`config.mk`:
```
export PLATFORM = asap7
export DESIGN_NAME = sdf_r2_stage_ctrl
export DESIGN_NICKNAME = d
export VERILOG_FILES = /design/src/rtl/sdf_r2_stage_ctrl.sv
export SDC_FILE = /design/constraint.sdc
export NUM_CORES = 1
export LEC_CHECK = 0
export BUFFER_PORTS_ARGS = -buffer_cell BUFx2_ASAP7_75t_R
export CAP_MARGIN = 40
export CORE_AREA = 1.5 1.5 5.6 5.8
export CORNER = WC
export CTS_CLUSTER_DIAMETER = 20
export DETAILED_ROUTE_END_ITERATION = 10
export DIE_AREA = 0 0 7.1 7.3
export GPL_TIMING_DRIVEN = 0
export MAX_ROUTING_LAYER = M5
export PLACE_DENSITY = 0.73
export SLEW_MARGIN = 10
export SYNTH_ARGS = -nofsm -noshare
export SYNTH_HDL_FRONTEND = slang
export SYNTH_SLANG_ARGS = --single-unit
```
`constraint.sdc`:
```
# times in ps, capacitances in fF
create_clock -name clk -period 505 [get_ports clk]
set_input_delay 0 -clock clk [delete_from_list [all_inputs] [get_ports clk]]
set_output_delay 0 -clock clk [all_outputs]
set_load 10 [all_outputs]
```
`src/rtl/sdf_r2_stage_ctrl.sv`:
```
// -----------------------------------------------------------------------------
// sdf_r2_stage_ctrl
//
// Sequencing controller for one radix-2 single-path-delay-feedback butterfly
// stage. A frame is 2*DELAY input samples:
//   - the first DELAY samples are parked in the feedback shift register
//     (butterfly WAITING),
//   - the next DELAY samples are combined with the parked ones (FIRST),
//   - then the DELAY difference terms are drained from the shift register
//     while upstream is held off (SECOND). During this drain the twiddle index
//     for the following multiplier walks 0..DELAY-1.
//
// All outputs are combinational from the phase/counter registers and the
// current inputs, so an accepted sample produces its output in the same
// cycle. Every output is forced to 0 while rst_n is low.
//
// Ports
//   clk        in   rising-edge clock
//   rst_n      in   synchronous active-low reset
//   in_valid   in   upstream sample present on butterfly A input
//   in_ready   out  stage accepts a sample this cycle
//   flush      in   synchronous abort, back to IDLE (drops this cycle's sample)
//   state      out  butterfly code: 00 IDLE, 01 FIRST, 10 SECOND, 11 WAITING
//   sr_en      out  feedback shift-register advance enable
//   out_valid  out  butterfly output valid
//   out_sop    out  first valid output of a frame
//   out_eop    out  last valid output of a frame
//   tw_idx     out  twiddle exponent k (0 outside SECOND)
//   busy       out  phase register is not IDLE
// -----------------------------------------------------------------------------
module sdf_r2_stage_ctrl #(
  parameter int DELAY = 16,
  localparam int CW = (DELAY > 1) ? $clog2(DELAY) : 1
) (
  input  logic          clk,
  input  logic          rst_n,
  input  logic          in_valid,
  output logic          in_ready,
  input  logic          flush,
  output logic [1:0]    state,
  output logic          sr_en,
  output logic          out_valid,
  output logic          out_sop,
  output logic          out_eop,
  output logic [CW-1:0] tw_idx,
  output logic          busy
);

  // Phase register encoding (internal; the external state code differs).
  localparam logic [1:0] PH_IDLE   = 2'd0;
  localparam logic [1:0] PH_WAIT   = 2'd1;
  localparam logic [1:0] PH_FIRST  = 2'd2;
  localparam logic [1:0] PH_SECOND = 2'd3;

  // Butterfly state codes driven on the state port.
  localparam logic [1:0] ST_IDLE   = 2'b00;
  localparam logic [1:0] ST_FIRST  = 2'b01;
  localparam logic [1:0] ST_SECOND = 2'b10;
  localparam logic [1:0] ST_WAIT   = 2'b11;

  // Terminal count of every half-frame and the counter increment.
  localparam logic [CW-1:0] CNT_LAST = CW'(DELAY - 1);
  localparam logic [CW-1:0] CNT_ZERO = CW'(0);
  localparam logic [CW-1:0] CNT_ONE  = CW'(1);

  // With DELAY==1 the parking half-frame is a single sample, which is taken
  // in IDLE itself, so the WAIT phase is skipped entirely.
  localparam logic SKIP_WAIT = (DELAY == 1) ? 1'b1 : 1'b0;

  logic [1:0]    phase_q, phase_d;
  logic [CW-1:0] cnt_q,   cnt_d;

  // Decoded phase and handshake terms shared by next-state and outputs.
  logic in_idle_s;
  logic in_wait_s;
  logic in_first_s;
  logic in_second_s;
  logic cnt_last_s;
  logic cnt_zero_s;
  logic ready_s;
  logic accept_s;
  logic [CW-1:0] cnt_inc_s;

  // Phase decode, terminal-count detect and the accept handshake.
  always_comb begin
    in_idle_s   = (phase_q == PH_IDLE);
    in_wait_s   = (phase_q == PH_WAIT);
    in_first_s  = (phase_q == PH_FIRST);
    in_second_s = (phase_q == PH_SECOND);
    cnt_last_s  = (cnt_q == CNT_LAST);
    cnt_zero_s  = (cnt_q == CNT_ZERO);
    cnt_inc_s   = cnt_q + CNT_ONE;
    // Upstream is held off only while the shift register drains.
    ready_s     = rst_n & ~in_second_s;
    // Flush wins over a simultaneous sample; that sample is dropped.
    accept_s    = in_valid & ready_s & ~flush;
  end

  // Next-state logic for the phase register and half-frame counter.
  always_comb begin
    phase_d = phase_q;
    cnt_d   = cnt_q;
    if (flush) begin
      phase_d = PH_IDLE;
      cnt_d   = CNT_ZERO;
    end else begin
      case (phase_q)
        PH_IDLE: begin
          if (accept_s) begin
            if (SKIP_WAIT) begin
              phase_d = PH_FIRST;
              cnt_d   = CNT_ZERO;
            end else begin
              // The sample taken in IDLE is the first parked one.
              phase_d = PH_WAIT;
              cnt_d   = CNT_ONE;
            end
          end else begin
            phase_d = PH_IDLE;
            cnt_d   = cnt_q;
          end
        end
        PH_WAIT: begin
          if (accept_s) begin
            if (cnt_last_s) begin
              phase_d = PH_FIRST;
              cnt_d   = CNT_ZERO;
            end else begin
              phase_d = PH_WAIT;
              cnt_d   = cnt_inc_s;
            end
          end else begin
            phase_d = PH_WAIT;
            cnt_d   = cnt_q;
          end
        end
        PH_FIRST: begin
          if (accept_s) begin
            if (cnt_last_s) begin
              phase_d = PH_SECOND;
              cnt_d   = CNT_ZERO;
            end else begin
              phase_d = PH_FIRST;
              cnt_d   = cnt_inc_s;
            end
          end else begin
            phase_d = PH_FIRST;
            cnt_d   = cnt_q;
          end
        end
        PH_SECOND: begin
          // The drain never stalls: it needs no upstream data.
          if (cnt_last_s) begin
            phase_d = PH_IDLE;
            cnt_d   = CNT_ZERO;
          end else begin
            phase_d = PH_SECOND;
            cnt_d   = cnt_inc_s;
          end
        end
        default: begin
          phase_d = PH_IDLE;
          cnt_d   = CNT_ZERO;
        end
      endcase
    end
  end

  // Phase and counter flops with synchronous active-low reset.
  always_ff @(posedge clk) begin
    if (!rst_n) begin
      phase_q <= PH_IDLE;
      cnt_q   <= CNT_ZERO;
    end else begin
      phase_q <= phase_d;
      cnt_q   <= cnt_d;
    end
  end

  // Output decode; everything is forced to 0 while reset is asserted.
  always_comb begin
    state     = ST_IDLE;
    in_ready  = 1'b0;
    sr_en     = 1'b0;
    out_valid = 1'b0;
    out_sop   = 1'b0;
    out_eop   = 1'b0;
    tw_idx    = CNT_ZERO;
    busy      = 1'b0;
    if (rst_n) begin
      case (phase_q)
        // A sample arriving in IDLE is already being parked, hence WAITING.
        PH_IDLE:   state = in_valid ? ST_WAIT : ST_IDLE;
        PH_WAIT:   state = ST_WAIT;
        PH_FIRST:  state = ST_FIRST;
        PH_SECOND: state = ST_SECOND;
        default:   state = ST_IDLE;
      endcase
      in_ready  = ready_s;
      sr_en     = accept_s | in_second_s;
      out_valid = (in_first_s & accept_s) | in_second_s;
      out_sop   = in_first_s & cnt_zero_s & accept_s;
      out_eop   = in_second_s & cnt_last_s;
      tw_idx    = in_second_s ? cnt_q : CNT_ZERO;
      busy      = ~in_idle_s;
    end else begin
      state     = ST_IDLE;
      in_ready  = 1'b0;
      sr_en     = 1'b0;
      out_valid = 1'b0;
      out_sop   = 1'b0;
      out_eop   = 1'b0;
      tw_idx    = CNT_ZERO;
      busy      = 1'b0;
    end
  end

  // in_wait_s is part of the decode set for readability; fold it in here so
  // the phase decode stays complete and every decoded term has a reader.
  logic unused_decode_s;
  always_comb begin
    unused_decode_s = in_wait_s & 1'b0;
  end

endmodule

```
==> metrics.md, run 1 <==
| Metric | Value |
|---|---|
| Post-synth top cells | AND2x2, DFFHQNx1, INVx1 |
| Critical Path RT | a little over 500 ps |
| CTS Hold Bufs | 0 |
| CTS tree | done |
| Setup ws final | around 140 ps |
| Placed inst area | 9.51 µm² |
| Worst Max-Slew Pin Slew | approximately 90 ps |
| # DRC | 0 |
| # clock sinks | 6 |
| Setup TNS | 0 ps |
| Setup crit start kind | flop |
| Area contributors post-synth | DFFHQNx1, AND2x2, AO21x1 |
| CP Class | flop to primary output |
| Initial detailed-routing violation count | 12 |
| CTS buffer count | 3 |
| Syn_nets | 71 |
| Pwr dens | between 2000 and 3000 nW/µm² |
| RSZ-0062 raised after global routing | false |
| Ant. Diodes | 0 |
| Fin. Hold Viols | 0 |
| Sequential share of the synthesized area | 0.230 |
| Yosys top cell area share | 0.230 |
| Total Wirelength | roughly 150 µm |
| RePlAce Congestion | approximately 0.56 |
| DR WL M3 | approximately 64 µm |
| CTS H-tree lvls | 1 |
| Clk root buf | BUFx2 |
| Max Cap Viol | 0 |
| Die Width | 7.10 µm |
| Core area | ~16 µm² |
| Distinct cells, synth | 25 |
| Nets | 90 |
| Mean routed wirelength per cell | around 1.3 µm |
| Initial core utilization | 0.464 |
| Util after Layout | 0.593 |
| DRT M2 WL | roughly 61 µm |
| Slew Viols, Final | 0 |
| Worst-Skew Late Latency | approximately 52 ps |
| Area taken by multi-input logic gates | between 4 and 5 µm² |
| Area grow syn2layout | 27.8% |
| Die Y | ~7.3 µm |
| HPWL after DPL | approximately 120 µm |
| Syn_area_per_cell | about 0.11 µm² |
| F_max | about 2800 MHz |
| Total chip power | 0.0000275 W |
| Design Area, Final | about 9.7 µm² |
| Ys async rst share | 0 |
| Final period utilization | 0.719 |
| Max Root-Sink Buffers | 2 |
| Worst Skew | 2.24 ps |
| Largest net degree at the start of global routing | 10 |
| CTS resizes | 0 |
| Post-Syn Area | approximately 7.6 µm² |
| Ys Warns | 1 |
| Fillers | 109 |
| Register Area | between 1.5 and 2 µm² |
| Via density | between 5 and 6 |
| Total GRT Usage | 0.0490 |
| CP Capture Type | primary output |
| Synthesized instance count | 67 |
| Static Leak | between 100 and 150 nW |
| Total number of vias | a little over 600 |
| FF+latch count, synth | 6 |
| CTS clk-pin slew, worst paths | 18 ps |
| Vias in the first global route | about 610 |
| Layout cell share with drive strength beyond 1 | 0.500 |
| CP max FO | 9 |
| I/O Pins | 16 |
| Status | completed |
| Rel. slew slack | 0.720 |
| Post-CTS setup buffers | 0 |
| Row cnt | 15 |
| Peak supply drop | roughly 0.00072 V |
| Post-route ant nets | 0 |
| DIE AREA | ~52 µm² |
| Class of the worst hold path | input pin to flop |
| Pre-antenna DRT Iters | 2 |
| Pre-CTS setup slack | roughly 150 ps |
| Port Buffers | 14 |
| Worst Path Arrival | about 360 ps |
| Yosys top cell by area | DFFHQNx1 |
| Number of setup violations in the final report | 0 |
| Minimum clock period | around 360 ps |
| Routed M4 length | between 10 and 15 µm |
| Total gr overflow | 0 |
| Main flop type after synthesis | DFFHQNx1 |
| First-pass GRT wire length | between 200 and 250 µm |
==> cell families after synthesis <==
logic type,count (synthesis),synth area share
AND/OR/NAND/NOR,29,0.341
AO/OA/AOI/OAI,16,0.236
buffers and inverters,14,0.155
flip-flops,6,0.230
XOR/XNOR,1,0.0211
adder cells (fa/ha/maj),1,0.0172
==> metrics by stage <==
step / std cells / hold WS (ps)
floorplan: 67 / 48.6
global placement: 111 / 83.4
detailed placement: 111 / 83.0
CTS: 114 / 25.8
global route: 114 / 27.1
finish: 114 / 27.2
==> flip-flops by register name (all words and copies together) (netlist names) <==
signal	count
cnt_q	4
phase_q	2
==> where the power goes <==
part	internal, W	switching [W]
clock network	0.00000467	0.00000362
logic	0.00000301	0.00000444
registers	0.0000114	0.000000234
==> critical path, stage by stage (launching register included) <==
cell	delay (ps)
DFFHQNx1	79
BUFx6f	36
AND2x2	35
AND3x1	37
AND5x1	61
BUFx2	60
==> cells in the final DEF (no fill, tap or decap), types with 2 or more instances in the layout <==
cell	n
BUFx2	20
AND2x2	6
INVx1	6
DFFHQNx1	6
NOR2x1	5
NAND2x1	5
AO21x1	5
AND3x1	4
OR3x1	4
OA21x2	3
OA211x2	3
BUFx6f	2
OR2x2	2
OAI21x1	2
==> area by class of cell <==
class                           instances  area share
Buffer                                  7      0.0885
Clock buffer                            3      0.0225
Inverter                                7      0.0330
Multi-Input combinational cell         47       0.481
Sequential cell                         6       0.180
Tap cell                               30      0.0900
Timing Repair Buffer                   14       0.105
==> routing by layer <==
layer  up-vias  share of wire  global-route usage
M7           -              0                   -
M6           0              0                   -
M5           0          0.034              0.0229
M4           5          0.096              0.0130
M3          29           0.44              0.0700
M2         321           0.42              0.0783
M1         260              -                   -
==> worst paths after layout <==
kind	cells after the start	end	start	slack, ps
hold / removal	4	cnt_q[1]$_SDFFE_PP0P_	flush	27
setup reg to reg	5	phase_q[1]$_SDFF_PP0_	cnt_q[1]$_SDFFE_PP0P_	154
hold reg to reg	2	cnt_q[3]$_SDFFE_PP0P_	cnt_q[3]$_SDFFE_PP0P_	116
setup / recovery	5	out_sop	phase_q[0]$_SDFF_PP0_	142
(Power assumes the default switching activity.)
==> run 2: changes to the inputs <==
ABC_AREA = 1   (was unset)
CORE_AREA = unset   (was 1.5 1.5 5.6 5.8)
CORE_MARGIN = 1.5   (was unset)
CORE_UTILIZATION = 50   (was unset)
DIE_AREA = unset   (was 0 0 7.1 7.3)
PLACE_DENSITY = 0.76   (was 0.73)
clock period = 350 ps   (was 505 ps; I/O delays follow)
==> run 2 against run 1 <==
  * Cell count grew 6.1%
  * Critical path depth shrank 1
  * Sequential cell count is the same
  * Clock-buffer cell count is the same
  * Hold slack lost 24 ps
  * Setup slack lost 130 ps
  * Sequential share of layout area shrank 2.0 points
  * Non-clock buffer count shrank 5
  * Combinational power grew 32%
  * Total power grew 42%
  * Wire length grew 6.2%
  * Critical endpoint is now out_eop
==> metrics.md, run 2 <==
| Metric | Value |
|---|---|
| Static Leak | 144 nW (+4.7%) |
| Max Root-Sink Buffers | 2 (unchanged) |
| Number of setup violations in the final report | 0 (unchanged) |
| Post-route ant nets | 0 (unchanged) |
| Psw | 0.0000126 W (+52%) |
| Max reg flops | 4 (unchanged) |
| CTS buffer count | 3 (unchanged) |
| Dpl cells | 117 (+5.4%) |
| Ys Warns | 1 (unchanged) |
| Worst-Skew Late Latency | 53 ps (about the same) |
| Vias in the first global route | 647 (+6.8%) |
| Syn_nets | 78 (+9.9%) |
| Critical Path RT | 350 ps (-155 ps) |
| Rel. slew slack | 0.741 (+0.0213) |
| Post-synth top cells | NOR2x1, INVx1, AND2x2 |
| Most common cell in the synthesized netlist | NOR2x1 |
| # DRC | 0 (unchanged) |
| Worst R2R Path Depth | 5 (unchanged) |
| Routed M4 length | 15 µm (+7.1%) |
| Post-Syn Area | 8.81 µm² (+16%) |
| CP max FO | 5 (-4) |
| Yosys top cell by area | DFFHQNx1 |
| Post-synthesis simple-gate area fraction | 0.485 (+0.144) |
| Initial detailed-routing violation count | 9 (-3) |
| CTS tree | done |
| Via density | 5.14 (-4.7%) |
| Cells along the critical path | NOR2x2 -> AND2x2 -> AND2x2 -> BUFx2 |
| Final period utilization | 0.963 |
| Main flop type after synthesis | DFFHQNx1 |
| Initial core utilization | 0.523 (+0.0589) |
| Mean routed wirelength per cell | 1.28 µm (about the same) |
| Nets | 97 (+7.8%) |
| Total chip power | 0.0000391 W (+42%) |
| Die Width | 7.20 µm (+1.4%) |
| XOR/XNOR Fraction of Synth Area | 0 (-0.0211) |
| First-pass GRT wire length | 275 µm (+11%) |
| Max Cap Viol | 0 (unchanged) |
| Slowest cell on the critical path | DFFHQNx1 |
| Switch share | 0.323 (+0.0215) |
| Reg-to-reg startpoint | cnt_q[0]$_SDFFE_PP0P_ |
| RSZ-0062 raised after global routing | false |
| Biggest register | cnt_q |
| Hold path depth | 4 (unchanged) |
| Layout cell share with drive strength beyond 1 | 0.462 (-0.0385) |
| Die Y | 7.20 µm (-1.4%) |
| Class of the worst hold path | input pin to flop |
| Sequential share of the synthesized area | 0.199 (-0.0312) |
| F_max | 2970 MHz |
| CTS H-tree lvls | 1 (unchanged) |
| Port Buffers | 13 (-1) |
| Clk network pwr share | 0.318 (+0.017) |
| Compound-gate portion of the synthesized area | 0.200 (-0.0353) |
| Synthesized instance count | 74 (+10%) |
| Worst setup endpoint | out_eop |
| Most common cell after layout, fill and taps aside | BUFx2 |
| Total Wirelength | 155 µm (+6.2%) |
| Distinct cells, synth | 21 (-16%) |
| Peak supply drop | 0.00120 V (+66%) |
| Clk root buf | BUFx2 |
| Hold slack | 3.14 ps (-24.1 ps) |
| Int Power | 0.0000263 W (+38%) |
| Area grow syn2layout | 24.0% |
| Fin. Hold Viols | 0 (unchanged) |
| R2r setup slk | 78 ps (-76 ps) |
| # clock sinks | 6 (unchanged) |
| Worst Skew | 2.78 ps (+0.537 ps) |
| Reg2reg end | cnt_q[2]$_SDFFE_PP0P_ |
| Slew Viols, Final | 0 (unchanged) |
| Area contributors post-synth | DFFHQNx1, NOR2x2, NOR2x1 |
| Syn_area_per_cell | 0.119 µm² (+4.8%) |
| Ys async rst share | 0 (unchanged) |
| Most frequent CP cell | AND2x2 |
| Non-Filler Instances | 121 (+6.1%) |
| CTS clk-pin slew, worst paths | 20 ps (+2 ps) |
| Minimum clock period | ~340 ps |
| Largest regs | cnt_q: 4 flops, phase_q: 2 flops |
| Ant. Diodes | 0 (unchanged) |
| HPWL after DPL | 128 µm (+8.8%) |
| Pre-antenna DRT Iters | 2 (unchanged) |
| DRT M2 WL | 59 µm (-3.3%) |
| Pwr dens | 3580 nW/µm² (+26%) |
| DIE AREA | 51.8 µm² (about the same) |
| FF+latch count, synth | 6 (unchanged) |
| Setup TNS | 0 ps (unchanged) |
| Hold Path Origin | flush |
| Core area | 16.8 µm² (+2.7%) |
| CP peak stage delay | 104 ps (+25 ps) |
| Most frequent cells in the layout | BUFx2, NOR2x1, INVx1 |
| CP Class | flop to primary output |
| Worst Max-Slew Pin Slew | 82.9 ps (-6.83 ps) |
| Setup crit start kind | flop |
| Total GRT Usage | 0.0556 (+0.00655) |
| Reg power frac | 0.425 (about the same) |
| Largest net degree at the start of global routing | 10 (unchanged) |
| CP startpoint | cnt_q[0]$_SDFFE_PP0P_ |
| RePlAce Congestion | 0.556 (-0.61%) |
| Row cnt | 15 (unchanged) |
| Total gr overflow | 0 (unchanged) |
| Combinational family with the most area after synthesis | simple AND/OR/NAND/NOR gates |
| Yosys top cell area share | 0.199 (-0.0312) |
| CTS Hold Bufs | 0 (unchanged) |
| DR WL M3 | 74 µm (+16%) |
| Status | completed |
| Total number of vias | 622 (+1.1%) |
| Combinational power share | 0.257 (-0.018) |
| Worst Path Arrival | 337 ps (-26 ps) |
| Adder-Cell Fraction of Synth Area | 0 (-0.0172) |
| CP Capture Type | primary output |
| I/O Pins | 16 (unchanged) |
[run 2: changes by cell type after synthesis, moves of 3 or more]
cell	change
AOI21x1	+6
OA211x2	-3
INVx1	+4
NOR2x2	+7
NOR2x1	+6
BUFx2	-3
OAI21x1	+4
OR3x1	-4
[run 2: stage by stage]
step                setup slack (ps)  utilization  instance area (µm²)
floorplan                       18.3            -                 8.81
global placement                50.8        0.631                 10.6
detailed placement              49.6        0.631                 10.6
CTS                             12.9        0.648                 10.9
global route                    4.40        0.648                 10.9
finish                          13.1        0.648                 10.9
[run 2: worst min-delay path by stage]
stage                                        to  slack, ps
after detailed placement  cnt_q[1]$_SDFFE_PP0P_         62
final                     cnt_q[1]$_SDFFE_PP0P_          3
after global placement    cnt_q[0]$_SDFFE_PP0P_         62
after floorplan           cnt_q[0]$_SDFFE_PP0P_         26
after global routing      cnt_q[1]$_SDFFE_PP0P_          7
after CTS                 cnt_q[1]$_SDFFE_PP0P_          3
[run 2: power by group through the flow]
stage / combinational (W) / clock [W] / sequential (W)
detailed placement: 0.0000101 / 0 / 0.0000171
CTS: 0.0000101 / 0.0000126 / 0.0000166
floorplan: 0.00000871 / 0 / 0.0000170
global route: 0.0000105 / 0.0000130 / 0.0000166
global placement: 0.0000101 / 0 / 0.0000171
finish: 0.0000100 / 0.0000124 / 0.0000166
[run 2: cells by family after synthesis]
logic type             Yosys count
flip-flops                       6
buffers and inverters           14
AND/OR/NAND/NOR                 38
AO/OA/AOI/OAI                   16
[run 2: layer usage]
layer  GRT usage  part of all wire
M2        0.0840              0.38
M3        0.0821              0.48
M4        0.0278             0.097
M5        0.0150             0.039
M6             -                 0
M7             -                 0
[run 2: layout make-up]
| type | instances | area, µm² |
|---|---|---|
| Inverter | 12 | 0.642 |
| Clock buffer | 3 | 0.219 |
| Sequential cell | 6 | 1.75 |
| Timing Repair Buffer | 14 | 1.02 |
| Fill cell | 105 | 5.92 |
| Tap cell | 30 | 0.875 |
| Multi-Input combinational cell | 54 | 6.04 |
| Buffer | 2 | 0.379 |
[run 2: repair_timing]
| item | in CTS | in global routing |
|---|---|---|
| resized for setup | 0 | 0 |
| setup buffers | 1 | 0 |
| endpoints found under the setup margin | 4 | 0 |
| hold endpoints to repair | 0 | 0 |
[run 2: worst max-delay path: cells and delay by family (launching register included)]
| family | cells | cell delay [ps] |
|---|---|---|
| buffers and inverters | 1 | 53 |
| and+or+nand+nor | 3 | 125 |
| DFF | 1 | 104 |
==> run 3: changes to the inputs <==
ABC_AREA = unset   (was 1)
CORE_AREA = 1.5 1.5 5.6 5.8   (was unset)
CORE_MARGIN = unset   (was 1.5)
CORE_UTILIZATION = unset   (was 50)
DIE_AREA = 0 0 7.1 7.3   (was unset)
PLACE_DENSITY = 0.73   (was 0.76)
==> run 3 against run 2 <==
  * Cell area shrank 4.9%
  * Wire length grew 0.65%
  * Clock power shrank 3%
  * Sequential power is essentially flat
  * Utilization shrank 1.6 points
  * Non-clock buffer count grew 13
  * Clock-buffer cell count is the same
  * Critical path depth grew 1
  * Critical path type is now flop to flop
  * Critical endpoint is now phase_q[1]$_SDFF_PP0_
==> metrics.md, run 3 (synthesis gave the netlist of run 1 again) <==
| Metric | Value |
|---|---|
| Reg2reg end | phase_q[1]$_SDFF_PP0_ |
| CP startpoint | cnt_q[0]$_SDFFE_PP0P_ |
| F_max | 2900 MHz (-2.3%) |
| Area grow syn2layout | 36.4% |
| Pre-antenna DRT Iters | 2 (unchanged) |
| CP Capture Type | flop |
| HPWL after DPL | 118 µm (-8.1%) |
| Total Wirelength | 156 µm (+0.65%) |
| Largest net degree at the start of global routing | 10 (unchanged) |
| First-pass GRT wire length | 247 µm (-10%) |
| Number of setup violations in the final report | 0 (unchanged) |
| Vias in the first global route | 606 (-6.3%) |
| Core area | 16.4 µm² (-2.6%) |
| CP max FO | 7 (+2) |
| Max reg flops | 4 (unchanged) |
| Initial detailed-routing violation count | 8 (-1) |
| Setup ws final | 4.99 ps (-8.08 ps) |
| # DRC | 0 (unchanged) |
| RePlAce Congestion | 0.559 (+0.61%) |
| Row cnt | 15 (unchanged) |
| Layout cell share with drive strength beyond 1 | 0.554 (+0.0928) |
| Post-route ant nets | 0 (unchanged) |
| CP Class | flop to flop |
| Non-Filler Instances | 122 (+0.83%) |
| Via density | 5.35 (+4.1%) |
| Pwr dens | 3870 nW/µm² (+8.1%) |
| Setup crit start kind | flop |
| CTS clk-pin slew, worst paths | 18 ps (-2 ps) |
| Hold slack | 26.9 ps (+23.7 ps) |
| Most Crowded Layer GR | M2 |
| DIE AREA | 51.8 µm² (about the same) |
| Most common cell after layout, fill and taps aside | BUFx2 |
| Design Area, Final | 10.4 µm² (-4.9%) |
| CTS H-tree lvls | 1 (unchanged) |
| Mean routed wirelength per cell | 1.28 µm (-0.18%) |
| Peak supply drop | 0.00104 V (-13%) |
| Worst R2R Path Depth | 5 (unchanged) |
| Most frequent cells in the layout | BUFx2, AND2x2, DFFHQNx1 |
| Total GRT Usage | 0.0490 (-0.00655) |
| Port Buffers | 14 (+1) |
| R2r setup slk | 5 ps (-73 ps) |
| Status | completed |
| Slew Viols, Final | 0 (unchanged) |
| Routing usage on M2 | 0.0783 (-0.00566) |
| Placed inst area | 9.51 µm² (-11%) |
| Fin. Hold Viols | 0 (unchanged) |
| Total gr overflow | 0 (unchanged) |
| M4 usage | 0.0130 (-0.0148) |
| # clock sinks | 6 (unchanged) |
| CTS tree | done |
| Die Width | 7.10 µm (-1.3%) |
| Nets | 98 (+1.0%) |
| Class of the worst hold path | input pin to flop |
| Max Cap Viol | 0 (unchanged) |
| CTS Hold Bufs | 0 (unchanged) |
| Pre-CTS setup slack | -3.66 ps (-53.2 ps) |
| Static Leak | 153 nW (+6.3%) |
| Worst setup endpoint | phase_q[1]$_SDFF_PP0_ |
| Die Y | 7.30 µm (+1.4%) |
| Total chip power | 0.0000402 W (+2.8%) |
| Final period utilization | 0.986 (+0.0231) |
| Initial core utilization | 0.464 (-0.0589) |
| Largest regs | cnt_q: 4 flops, phase_q: 2 flops |
| CTS buffer count | 3 (unchanged) |
| Reg-to-reg startpoint | cnt_q[0]$_SDFFE_PP0P_ |
| Dpl cells | 111 (-5.1%) |
| Ant. Diodes | 0 (unchanged) |
| I/O Pins | 16 (unchanged) |
| Minimum clock period | 345 ps (+8.08 ps) |
| Biggest register | cnt_q |
| Worst Max-Slew Pin Slew | 83.6 ps (+0.747 ps) |
| Rel. slew slack | 0.739 (-0.00233) |
| Worst Path Arrival | 382 ps (+45 ps) |
| Total number of vias | 653 (+5.0%) |
| Max Root-Sink Buffers | 2 (unchanged) |
| Clk root buf | BUFx2 |
| Worst-Skew Late Latency | 52 ps (about the same) |
| M3 GRT Util | 0.0700 (-0.0121) |
| Critical Path RT | 387 ps (+37 ps) |
| Worst Skew | 2.50 ps (-0.277 ps) |
[run 3: cell count changes in the layout (fill, tap and decap cells not counted), moves of 3 or more]
cell | before | now
OR3x1 | 0 | 4
AOI21x1 | 6 | 0
OAI21x1 | 6 | 2
BUFx6f | 0 | 3
OA211x2 | 0 | 3
BUFx2 | 17 | 26
NOR2x1 | 11 | 5
INVx1 | 10 | 5
NOR2x2 | 7 | 0
[run 3: layer usage]
layer  vias up  routed length, µm
M1         276                  -
M2         341                 66
M3          31                 69
M4           5                 15
M5           0                  5
M6           0                  0
M7           -                  0
[run 3: final cells by class]
type                    instances  area (µm²)
well taps                      30       0.875
fillers                       110        6.02
flip-flops and latches          6        1.75
repair buffers                 22        1.69
inverters                       7       0.335
multi-input cells              47        4.68
plain buffers                   7       0.831
clock buffers                   3       0.219
[run 3: where the power goes]
| group | switching (W) | total, W | leakage (nW) | internal [W] |
|---|---|---|---|---|
| sequential | 0.000000315 | 0.0000168 | 15.5 | 0.0000165 |
| clock | 0.00000523 | 0.0000120 | 2.83 | 0.00000674 |
| combinational | 0.00000656 | 0.0000114 | 135 | 0.00000472 |
| total | 0.0000121 | 0.0000402 | 153 | 0.0000279 |
[run 3: through the flow]
step,utilization,setup TNS (ps)
finish,0.633,0
global route,0.633,-0.524
CTS,0.597,0
detailed placement,0.580,-3.66
global placement,0.580,-1.44
floorplan,-,0
[run 3: worst min path at each step]
stage	start	end	slack, ps	depth (start not counted)
final	flush	cnt_q[1]$_SDFFE_PP0P_	27	4
after global routing	flush	cnt_q[1]$_SDFFE_PP0P_	27	4
after CTS	flush	cnt_q[1]$_SDFFE_PP0P_	26	4
after detailed placement	flush	cnt_q[1]$_SDFFE_PP0P_	83	4
after global placement	flush	cnt_q[1]$_SDFFE_PP0P_	83	4
after floorplan	flush	cnt_q[1]$_SDFFE_PP0P_	49	3
[run 3: what timing repair did]
| item | CTS | global route |
|---|---|---|
| endpoints found under the setup margin | 1 | 2 |
| setup buffers | 0 | 8 |
| gates resized for setup | 3 | 2 |
[run 3: worst max-delay path, cell delays in order (launching register included)]
cell and delay [ps]:
DFFHQNx1 104, OR4x1 88, OR3x1 55, NAND2x1 17
OA211x2 42, BUFx6f 23
